**src/rtl/weighted_rr_arbiter_if.sv**
```systemverilog
// Arbiter request/grant bundle: requester-side master, arbiter-side slave.
// Carries request vector, completion pulse, weight-write port and registered grant outputs.
interface weighted_rr_arbiter_if #(
    parameter int N  = 8,
    parameter int WW = 4,
    parameter int IW = 3
);
    logic [N-1:0]  req;
    logic          done;
    logic          wt_we;
    logic [IW-1:0] wt_idx;
    logic [WW-1:0] wt_data;
    logic [N-1:0]  gnt;
    logic [IW-1:0] gnt_idx;
    logic          gnt_valid;

    modport master (
        output req, done, wt_we, wt_idx, wt_data,
        input  gnt, gnt_idx, gnt_valid
    );

    modport slave (
        input  req, done, wt_we, wt_idx, wt_data,
        output gnt, gnt_idx, gnt_valid
    );
endinterface

```
**src/rtl/weighted_rr_arbiter.sv**
```systemverilog
// Weighted round-robin arbiter: winner holds the grant for weight[idx] done pulses; optional watchdog under WRR_TIMEOUT_EN.
// Latency: grant registered one cycle after req is sampled; one idle cycle separates consecutive grants.
// Backpressure: none on requesters; a grant is held while req stays high and credit remains.
module weighted_rr_arbiter #(
    parameter int N       = 8,
    parameter int WW      = 4,
    parameter int IW      = 3,
    parameter int TIMEOUT = 255
) (
    input  logic                 clk,
    input  logic                 rst_n,
    weighted_rr_arbiter_if.slave arb_if
);
    localparam logic [0:0] ST_IDLE  = 1'b0;
    localparam logic [0:0] ST_GRANT = 1'b1;

    if (N < 2 || N > 32 || IW != $clog2(N) || TIMEOUT < 1) begin : g_bad_param
        $error("weighted_rr_arbiter: illegal parameter combination");
    end

    logic [0:0]    state_q, state_d;
    logic [N-1:0]  gnt_q, gnt_d;
    logic [IW-1:0] gnt_idx_q, gnt_idx_d;
    logic          gnt_valid_q, gnt_valid_d;
    logic [WW-1:0] credit_q, credit_d;
    logic [IW-1:0] ptr_q, ptr_d;
    logic [WW-1:0] weight_q [N];
    logic [WW-1:0] weight_d [N];

    logic          win_found;
    logic [IW-1:0] win_idx;
    logic [IW-1:0] cand;
    logic          release_now;
    logic          wd_expire;

    // Search starts just after the last released index and ends on it.
    always_comb begin
        win_found = 1'b0;
        win_idx   = '0;
        cand      = '0;
        for (int k = 1; k <= N; k++) begin
            cand = IW'((int'(ptr_q) + k) % N);
            if (!win_found && arb_if.req[cand]) begin
                win_found = 1'b1;
                win_idx   = cand;
            end
        end
    end

    assign release_now = (state_q == ST_GRANT) &&
                         ((arb_if.done && credit_q == WW'(1)) ||
                          !arb_if.req[gnt_idx_q] || wd_expire);

`ifdef WRR_TIMEOUT_EN
    localparam int WDW = $clog2(TIMEOUT + 1);
    logic [WDW-1:0] wd_q, wd_d;

    // Expires on the edge where the count of done-free grant cycles reaches TIMEOUT.
    assign wd_expire = (state_q == ST_GRANT) && !arb_if.done &&
                       (wd_q == WDW'(TIMEOUT - 1));

    always_comb begin
        wd_d = wd_q;
        if (state_q == ST_IDLE) begin
            if (win_found) wd_d = '0;
        end else if (arb_if.done || release_now) begin
            wd_d = '0;
        end else begin
            wd_d = wd_q + WDW'(1);
        end
    end

    always_ff @(posedge clk or negedge rst_n) begin
        if (!rst_n) wd_q <= '0;
        else        wd_q <= wd_d;
    end
`else
    assign wd_expire = 1'b0;
`endif

    always_comb begin
        state_d     = state_q;
        gnt_d       = gnt_q;
        gnt_idx_d   = gnt_idx_q;
        gnt_valid_d = gnt_valid_q;
        credit_d    = credit_q;
        ptr_d       = ptr_q;
        weight_d    = weight_q;

        if (state_q == ST_IDLE) begin
            if (win_found) begin
                state_d          = ST_GRANT;
                gnt_d            = '0;
                gnt_d[win_idx]   = 1'b1;
                gnt_idx_d        = win_idx;
                gnt_valid_d      = 1'b1;
                // Reads the pre-write weight, so a same-edge write takes effect next grant.
                credit_d         = (weight_q[win_idx] == '0) ? WW'(1) : weight_q[win_idx];
            end
        end else begin
            if (release_now) begin
                state_d     = ST_IDLE;
                gnt_d       = '0;
                gnt_valid_d = 1'b0;
                ptr_d       = gnt_idx_q;
            end else if (arb_if.done) begin
                credit_d = credit_q - WW'(1);
            end
        end

        if (arb_if.wt_we && int'(arb_if.wt_idx) < N) begin
            weight_d[arb_if.wt_idx] = arb_if.wt_data;
        end
    end

    always_ff @(posedge clk or negedge rst_n) begin
        if (!rst_n) begin
            state_q     <= ST_IDLE;
            gnt_q       <= '0;
            gnt_idx_q   <= '0;
            gnt_valid_q <= 1'b0;
            credit_q    <= '0;
            ptr_q       <= IW'(N - 1);
            for (int i = 0; i < N; i++) weight_q[i] <= WW'(1);
        end else begin
            state_q     <= state_d;
            gnt_q       <= gnt_d;
            gnt_idx_q   <= gnt_idx_d;
            gnt_valid_q <= gnt_valid_d;
            credit_q    <= credit_d;
            ptr_q       <= ptr_d;
            for (int i = 0; i < N; i++) weight_q[i] <= weight_d[i];
        end
    end

    assign arb_if.gnt       = gnt_q;
    assign arb_if.gnt_idx   = gnt_idx_q;
    assign arb_if.gnt_valid = gnt_valid_q;
endmodule

```
**src/flat_wrapper.sv**
```systemverilog
// flat-port wrapper written by rule: the top's interface ports become plain ports
module weighted_rr_arbiter_flat 
#(
    parameter int N       = 8,
    parameter int WW      = 4,
    parameter int IW      = 3,
    parameter int TIMEOUT = 255
)
  (clk, rst_n, arb_if_req, arb_if_done, arb_if_wt_we, arb_if_wt_idx, arb_if_wt_data, arb_if_gnt, arb_if_gnt_idx, arb_if_gnt_valid);
  weighted_rr_arbiter_if #(.N(N), .WW(WW), .IW(IW)) arb_if_i ();
  input  logic clk;
  input  logic rst_n;
  input wire logic [$bits(arb_if_i.req)-1:0] arb_if_req;
  input wire logic [$bits(arb_if_i.done)-1:0] arb_if_done;
  input wire logic [$bits(arb_if_i.wt_we)-1:0] arb_if_wt_we;
  input wire logic [$bits(arb_if_i.wt_idx)-1:0] arb_if_wt_idx;
  input wire logic [$bits(arb_if_i.wt_data)-1:0] arb_if_wt_data;
  output wire logic [$bits(arb_if_i.gnt)-1:0] arb_if_gnt;
  output wire logic [$bits(arb_if_i.gnt_idx)-1:0] arb_if_gnt_idx;
  output wire logic [$bits(arb_if_i.gnt_valid)-1:0] arb_if_gnt_valid;
  assign arb_if_i.req = arb_if_req;
  assign arb_if_i.done = arb_if_done;
  assign arb_if_i.wt_we = arb_if_wt_we;
  assign arb_if_i.wt_idx = arb_if_wt_idx;
  assign arb_if_i.wt_data = arb_if_wt_data;
  assign arb_if_gnt = arb_if_i.gnt;
  assign arb_if_gnt_idx = arb_if_i.gnt_idx;
  assign arb_if_gnt_valid = arb_if_i.gnt_valid;
  weighted_rr_arbiter #(.N(N), .WW(WW), .IW(IW), .TIMEOUT(TIMEOUT)) u_core (.clk(clk), .rst_n(rst_n), .arb_if(arb_if_i));
endmodule
```
**config.mk**
```make
export PLATFORM = asap7
export DESIGN_NAME = weighted_rr_arbiter_flat
export DESIGN_NICKNAME = d
export VERILOG_FILES = /design/src/rtl/weighted_rr_arbiter_if.sv /design/src/rtl/weighted_rr_arbiter.sv /design/src/flat_wrapper.sv
export SDC_FILE = /design/constraint.sdc
export NUM_CORES = 1
export LEC_CHECK = 0
export BUFFER_PORTS_ARGS = -buffer_cell BUFx4_ASAP7_75t_R
export CAP_MARGIN = 40
export CELL_PAD_IN_SITES_DETAIL_PLACEMENT = 2
export CELL_PAD_IN_SITES_GLOBAL_PLACEMENT = 2
export CORE_ASPECT_RATIO = 1.5
export CORE_MARGIN = 2
export CORE_UTILIZATION = 44
export CORNER = TC
export DETAILED_ROUTE_END_ITERATION = 10
export GPL_TIMING_DRIVEN = 0
export HOLD_SLACK_MARGIN = 5.0
export MAX_ROUTING_LAYER = M5
export PLACE_DENSITY_LB_ADDON = 0.1
export RECOVER_POWER = 50
export SLEW_MARGIN = 20
export SYNTH_ARGS = -nofsm -noshare
export SYNTH_HDL_FRONTEND = slang
export SYNTH_SLANG_ARGS = --single-unit
```
**constraint.sdc**
```tcl
# times in ps, capacitances in fF
create_clock -name clk -period 800 [get_ports clk]
set_clock_uncertainty 10 [all_clocks]
set_input_delay 200 -clock clk [delete_from_list [all_inputs] [get_ports clk]]
set_output_delay 200 -clock clk [all_outputs]
set_load 2 [all_outputs]
```
# Yosys cells after proc, flatten, opt, wreduce, memory -nomap -nowiden
# Index checks and enable logic that the tools add are counted.
# totals
latch_bits	0
rom_bits	0
memories	0
mem_bits_rw	0
in_bits	19
regBits	52
# classes
magnitude_cmp	14
shifts	0
n_mul	0
mux	56
n_bitwise	3
reduce_logical	26
n_div	0
eq_ne	4
add_sub_neg	9
# op_table
op	n
$lt A3 B4 Y1 const B	10
$bwmux W32	1
$mux W4	8
$bmux W1 S3	9
$mux W1	24
$mux W3	8
$mux W8	3
$add A3 B3 Y3 const B	4
$bmux W4 S3	1
$demux W4 S3	1
$logic_and A1 B1 Y1	11
$ge A4 B4 Y1 const B	2
$logic_not A1 Y1	8
$not A3 Y4	2
$add A3 B1 Y3 const B	2
$add A3 B2 Y3 const B	2
$ne A2 B2 Y1 const B	3
$reduce_and A2 Y1	3
$eq A4 B1 Y1 const B	1
$logic_not A4 Y1	1
$lt A4 B1 Y1 const B	1
$sub A4 B1 Y4 const B	1
$demux W1 S3	1
$ge A3 B1 Y1 const B	1
other kinds (4)	4

# Longest topological paths before layout
# Gate-level depths: netlist of the first run.
# depth
word_depth	33
depth_mapped	14

# Worst setup path after synthesis of the first run
# OpenSTA, ideal clock, no wires.
# synth_timing
path_kind	input -> register
start	input arb_if_req[0]
end	register u_core.credit_q[0]
cell_stages	11
slack_ps	217.1
setup_time_ps	18.9
arrival_ps	553.9
cell_sequence	AND2x2 AO21x1 AO22x1 OR4x1 OR3x1 AOI221x1 BUFx6f OA21x2 OA31x2 AND5x1 AO211x2
# synth_via
elab_chain_len	32
# synth_rtl
element	line	text
start: declaration	flat_wrapper.sv:13	input wire logic [$bits(arb_if_i.req)-1:0] arb_if_req;
$bmux W1 S3	weighted_rr_arbiter.sv:43	if (!win_found && arb_if.req[cand]) begin
$mux W1 (implied by the code)	weighted_rr_arbiter.sv:43	
$mux W1	weighted_rr_arbiter.sv:43	
$logic_not A1 Y1	weighted_rr_arbiter.sv:43	
$logic_and A1 B1 Y1	weighted_rr_arbiter.sv:43	
$mux W1	weighted_rr_arbiter.sv:43	
$logic_not A1 Y1	weighted_rr_arbiter.sv:43	
$logic_and A1 B1 Y1	weighted_rr_arbiter.sv:43	
[... 15 more ...]	-	
$mux W3	weighted_rr_arbiter.sv:43	
$not A3 Y4 (implied by the code)	weighted_rr_arbiter.sv:98	credit_d = (weight_q[win_idx] == '0) ? WW'(1) : weight_q[win_idx];
$bmux W4 S3	weighted_rr_arbiter.sv:98	
$mux W4 (implied by the code) (2 in series)	weighted_rr_arbiter.sv:98	
$logic_not A4 Y1	weighted_rr_arbiter.sv:98	
$mux W4	weighted_rr_arbiter.sv:98	
$mux W4	weighted_rr_arbiter.sv:91	if (win_found) begin
$mux W4	weighted_rr_arbiter.sv:90	if (state_q == ST_IDLE) begin
end signal: assignment	weighted_rr_arbiter.sv:130	credit_q <= credit_d;
end: declaration	weighted_rr_arbiter.sv:25	logic [WW-1:0] credit_q, credit_d;
# Parallel ways exist; a longest one is shown, timed or not. The select of a mux whose other input is x is not followed.
# A chain may end at the register's enable or synchronous reset.

# Final worst setup path of the first run
# layout_timing
start	input arb_if_req[5]
end	register u_core.credit_q[0]
# The elaborated chain is that of the path after synthesis.

==> run_results.csv, run 1 <==
group,metric,value,unit
setup_path,worst-path-stages,12,
global_route,first_global_vias,4272,
final_layout,mostFrequentLayoutCells,"52 x DFFASRHQNx1_ASAP7_75t_R, 52 x TIEHIx1_ASAP7_75t_R, 36 x OA21x2_ASAP7_75t_R",
cts,post_cts.resized_instances,0,
setup_path,timing.critical_path.buf_inv,2,
setup_path,path_cells,"BUFx4 -> AND2x2 -> AO21x1 -> AO22x1 -> OR4x1 -> OR3x1 -> AOI221x1 -> BUFx6f -> OA21x2 -> OA31x2 -> AND5x1 -> AO211x2",
detailed_routing,routed_via_density,7.16,
run,max_cap_violations,0,
setup_path,cpLargestDelayFamily,"compound AO/OA/AOI/OAI gates",
floorplan,core-area,123,um^2
synth,ys_types,42,
setup_path,setup.reg_to_reg.worst_slack,260,ps
floorplan,row_count,50,
final_layout,layout-drive-gt1-share,0.320,
place,dpl.hpwl,1180,um
synth,netlist_instances,411,
detailed_routing,routed_wire_length_per_instance,2.44,um
detailed_routing,m3_wl,882,um
detailed_routing,m2Wirelength,468,um
final_layout,seqCellArea,19.7,um^2
setup_path,crit_fanout,10,
synth,postSynth.asyncResetShare,1.00,
sta,slew_headroom,0.0853,
setup_path,worst-endpoint-required,832,ps
sta,worst_slew_pin_slew,293,ps
detailed_routing,drc,0,
floorplan,die_h,17.8,um
floorplan,top_level_ports,31,
detailed_routing,m4_wirelength,63,um
cts,cts_tree,"done",
setup_path,cp_slowest_stage_delay,51,ps
detailed_routing,dr_total_vias,4296,
final_layout,flow.area_growth_from_synthesis,16.2,%
setup_path,worstSetupEndpoint,"u_core.credit_q[0]",
floorplan,chipWidth,13.2,um
sta,clock.fmax,1730,MHz
detailed_routing,detail_route.first_pass.iterations,4,
floorplan,floorplan.initialDensity,0.452,
final_layout,fin_nets,518,
synth,synth_top_flop_cell,"DFFASRHQNx1_ASAP7_75t_R",
setup_path,worst_r2r_path_depth,11,
sta,finalMaxSlewViolations,0,
setup_path,worst_setup_end_kind,"flip-flop",
sta,timing.final.crit_share,0.724,
cts,cts_hold_buf,0,
setup_path,critical_path_class,"input port to flip-flop",
setup_path,rr_startpoint,"u_core.ptr_q[0]",
floorplan,area_enclosed_by_the_die_boundary,235,um^2
cts,cts.reportedPaths.clkPinSlew,30,ps
detailed_routing,routed_wirelength,1460,um
place,numPortBuffers,30,
final_layout,multi_input_comb_area,32.4,um^2
sta,unrepaired_setup_endpoints_after_global_routing,"false",
synth,synth.ff_latch_count,52,
cts,ctsRootBufferMaster,"BUFx4_ASAP7_75t_R",
cts,numCtsBuffers,5,
sta,finalWorstPathRequiredPeriod,579,ps
cts,cts-root-to-sink-buffers,2,
place,globalplace.congestion,0.660,
synth,syn-mean-instance-area,0.136,um^2
setup_path,worst_path_max_delay_cell,"OR4x1_ASAP7_75t_R",
hold_path,min-delay-path-class,"flip-flop to flip-flop",
synth,ys.warnings.count,1,
cts,htree_levels,2,
global_route,global_route.overflow_total,0,
final_layout,fillerInstances,880,
setup_path,critical_path.startpoint_type,"input port",
final_layout,diodes,0,
detailed_routing,antenna_left,0,
cts,cts.sinks,52,
setup_path,critPathLaunch,"arb_if_req[5]",
global_route,grt_start_max_net_pins,53,
setup_path,r2r_end,"u_core.credit_q[0]",
cts,setup_repair_bufs_after_cts,0,
detailed_routing,first_iter_violations,138,
status,status,"complete, no violations",
setup_path,arrival,612,ps
sta,hold_viol,0,
synth,synthesis.area,55.7,um^2
synth,synth_sequential_area_ratio,0.354,
sta,fin_tns_setup,0,ps
global_route,grt_first_pass_wirelength,2260,um
global_route,grt.total_usage,0.0962,
sta,setup_viol,0,
cts,clock_latency,61,ps
[registers in the layout, summed over array words and instances, names as in the netlist]
register / count
u_core.ptr_q: 3
u_core.arb_if.gnt_valid: 1
u_core.arb_if.gnt: 8
u_core.credit_q: 4
u_core.state_q: 1
u_core.weight_q: 32
u_core.arb_if.gnt_idx: 3
[Yosys cell counts, types with 5 or more instances]
cell / count / area (um^2)
OR4x1_ASAP7_75t_R: 5 / 0.510
OA211x2_ASAP7_75t_R: 16 / 1.87
INVx1_ASAP7_75t_R: 30 / 1.31
AO21x1_ASAP7_75t_R: 33 / 2.89
BUFx3_ASAP7_75t_R: 5 / 0.437
AND2x2_ASAP7_75t_R: 14 / 1.22
OA21x2_ASAP7_75t_R: 36 / 3.67
AND4x1_ASAP7_75t_R: 11 / 1.12
NAND2x1_ASAP7_75t_R: 34 / 2.97
AND3x1_ASAP7_75t_R: 21 / 1.84
OR2x2_ASAP7_75t_R: 6 / 0.525
AOI21x1_ASAP7_75t_R: 8 / 0.933
DFFASRHQNx1_ASAP7_75t_R: 52 / 19.7
NOR3x1_ASAP7_75t_R: 8 / 1.28
NOR2x1_ASAP7_75t_R: 26 / 2.27
AO32x1_ASAP7_75t_R: 10 / 1.17
OA33x2_ASAP7_75t_R: 7 / 1.02
BUFx2_ASAP7_75t_R: 16 / 1.17
OR3x1_ASAP7_75t_R: 23 / 2.01
[cells by family (layout without fill, tap and decap cells)]
logic type | after synthesis | after routing | share of synthesized area
compound gates | 140 | 140 | 0.297
xor+xnor | 6 | 6 | 0.0175
buf+inv | 56 | 94 | 0.0643
flops | 52 | 52 | 0.354
other cells | 1 | 52 | 0.000785
simple gates | 156 | 156 | 0.266
[worst min path at each step]
stage                              start                    to  depth (start not counted)
floorplan            u_core.weight_q[12]   u_core.weight_q[12]                          2
global placement    u_core.arb_if.gnt[5]  u_core.arb_if.gnt[5]                          2
detailed placement  u_core.arb_if.gnt[4]  u_core.arb_if.gnt[4]                          2
CTS                 u_core.arb_if.gnt[4]  u_core.arb_if.gnt[4]                          2
global route        u_core.arb_if.gnt[4]  u_core.arb_if.gnt[4]                          2
finish              u_core.arb_if.gnt[4]  u_core.arb_if.gnt[4]                          2
[through the flow]
stage	std cells	instance area, um^2	setup WS (ps)	hold slack [ps]	util
6_report	600	64.8	221	57.2	0.526
3_3_place_gp	592	63.9	162	58.0	0.519
5_1_grt	600	64.8	211	58.7	0.526
3_5_place_dp	592	63.9	161	58.9	0.519
2_1_floorplan	462	58.0	217	58.1	-
4_1_cts	600	64.8	223	57.7	0.526
[routing by layer]
layer  part of all wire  GRT usage
M7                    0          -
M2                 0.32      0.129
M4                0.043     0.0138
M5                0.032     0.0212
M6                    0          -
M3                 0.60      0.187
[area by class of cell]
cell class / instances / area share
Multi-Input combinational cell: 302 / 0.500
Sequential cell: 52 / 0.304
Timing Repair Buffer: 30 / 0.0468
Tap cell: 100 / 0.0450
Tie cell: 52 / 0.0351
Buffer: 24 / 0.0333
Inverter: 32 / 0.0221
Clock buffer: 7 / 0.0122
Clock inverter: 1 / 0.00113
[worst min-delay path, cell delays in order (launching register included)]
cell and delay (ps):
DFFASRHQNx1_ASAP7_75t_R 56, INVx1_ASAP7_75t_R 10, AO32x1_ASAP7_75t_R 20
Power of run 1 is not shown: default switching activity piles up to over one toggle a cycle in this logic, so the estimate is an artifact.
==> run 2, diff against run 1 <==
Settings changed: CORE_UTILIZATION 44 to 41.
Clock period 800 ps to 540 ps, I/O delays scaled along.
==> run_results.csv, run 2 (synthesized netlist as in run 1, its figures left out) <==
group,metric,value,unit
sta,clock.fmax,1900,MHz
sta,finalMaxSlewViolations,0,
status,status,"complete, no violations",
sta,finalWorstPathRequiredPeriod,526,ps
detailed_routing,routed_via_density,7.04,
cts,htree_levels,2,
floorplan,area_enclosed_by_the_die_boundary,247,um^2
cts,cts.sinks,52,
global_route,grt.total_usage,0.0926,
final_layout,flow.area_growth_from_synthesis,16.9,%
setup_path,worst_r2r_path_depth,12,
global_route,grt_first_pass_wirelength,2270,um
cts,numCtsBuffers,5,
detailed_routing,drc,0,
sta,worst_slack,14.2,ps
sta,timing.final.crit_share,0.974,
setup_path,critical_path.startpoint_type,"flip-flop",
floorplan,floorplan.initialDensity,0.420,
detailed_routing,routed_wire_length_per_instance,2.42,um
hold_path,number_of_instances_on_the_worst_hold_path,2,
final_layout,largest_register_ff_count,32,
final_layout,top_register,"u_core.weight_q",
sta,unrepaired_setup_endpoints_after_global_routing,"false",
cts,ctsRootBufferMaster,"BUFx4_ASAP7_75t_R",
setup_path,worst_path_max_delay_cell,"DFFASRHQNx1_ASAP7_75t_R",
setup_path,crit_fanout,10,
setup_path,cp_slowest_stage_delay,86,ps
place,dp.cells,596,
run,max_cap_violations,0,
final_layout,fin_util,0.491,
floorplan,row_count,52,
setup_path,critical_path_class,"flip-flop to flip-flop",
detailed_routing,antenna_left,0,
floorplan,chipWidth,13.5,um
place,globalplace.congestion,0.650,
global_route,grt_start_max_net_pins,53,
detailed_routing,first_iter_violations,137,
sta,worst_slew_pin_slew,284,ps
global_route,global_route.overflow_total,0,
final_layout,mostFrequentLayoutCells,"52 x DFFASRHQNx1_ASAP7_75t_R, 52 x TIEHIx1_ASAP7_75t_R, 36 x OA21x2_ASAP7_75t_R",
floorplan,top_level_ports,31,
sta,setup_viol,0,
place,pre_cts_slack,-38.6,ps
final_layout,layoutNonFillerInstCount,606,
detailed_routing,detail_route.first_pass.iterations,4,
setup_path,worst-endpoint-required,577,ps
setup_path,arrival,563,ps
place,dpl.hpwl,1190,um
floorplan,core-area,133,um^2
cts,cts_hold_buf,0,
floorplan,die_h,18.3,um
global_route,first_global_vias,4333,
cts,cts.reportedPaths.clkPinSlew,31,ps
cts,cts_tree,"done",
cts,clock_latency,61,ps
sta,final_worst_hold_slack,57.5,ps
detailed_routing,dr_total_vias,4269,
setup_path,path_cells,"INVx2 -> BUFx3 -> OA211x2 -> OR3x1 -> OA211x2 -> OR2x2 -> OAI22x1 -> BUFx3 -> OA21x2 -> OA31x2 -> AND5x1 -> AO211x2",
setup_path,worst_setup_end_kind,"flip-flop",
place,numPortBuffers,30,
final_layout,layout-drive-gt1-share,0.323,
sta,hold_viol,0,
sta,slew_headroom,0.113,
final_layout,fillerInstances,896,
detailed_routing,routed_wirelength,1470,um
cts,cts-root-to-sink-buffers,2,
hold_path,min-delay-path-class,"flip-flop to flip-flop",
final_layout,diodes,0,
final_layout,fin_nets,520,
[run 2: timing repair]
action | 4_1_cts | 5_1_grt
setup buffers | 0 | 2
resized for setup | 0 | 1
setup endpoints to repair | 0 | 3
[run 2: per-stage QoR]
stage / area, um^2 / TNS, ps
final: 65.1 / 0
after global routing: 65.1 / 0
after CTS: 64.9 / 0
after detailed placement: 64.1 / -200
after global placement: 64.1 / -147
after floorplan: 58.0 / 0
[run 2: area by class of cell]
type                            instances  area (um^2)  area share
Tap cell                              104         3.03      0.0466
Timing Repair Buffer                   32         3.27      0.0501
Multi-Input combinational cell        302         32.4       0.497
Buffer                                 24         2.17      0.0333
Clock buffer                            6        0.685      0.0105
Sequential cell                        52         19.7       0.303
Tie cell                               52         2.27      0.0349
Clock inverter                          2        0.175     0.00269
Inverter                               32         1.43      0.0219
[run 2: worst max-delay path, delay by kind of cell, from the launching register on]
family | cells | cell delay, ps
buffers and inverters | 3 | 84
and+or+nand+nor | 3 | 112
DFF | 1 | 86
AOI/OAI and AO/OA | 6 | 216
[run 2: final timing paths]
path | from | endpoint | slack (ps)
setup / recovery | u_core.ptr_q[0] | u_core.credit_q[0] | 14
hold / removal | u_core.arb_if.gnt[4] | u_core.arb_if.gnt[4] | 58
max in group asynchronous | rst_n | u_core.ptr_q[0] | 286
hold reg to reg | u_core.arb_if.gnt[4] | u_core.arb_if.gnt[4] | 58
setup reg to reg | u_core.ptr_q[0] | u_core.credit_q[0] | 14
min in group asynchronous | rst_n | u_core.arb_if.gnt[3] | 99
[run 2: metal layers]
layer	track usage	share of wire	vias to the layer above	wire [um]
M1	-	-	1629	-
M3	0.182	0.62	128	903
M6	-	0	0	0
M7	-	0	-	0
M4	0.0128	0.039	28	57
M2	0.122	0.32	2484	466
M5	0.0189	0.027	0	40
Power of run 2 is left out for the same reason.
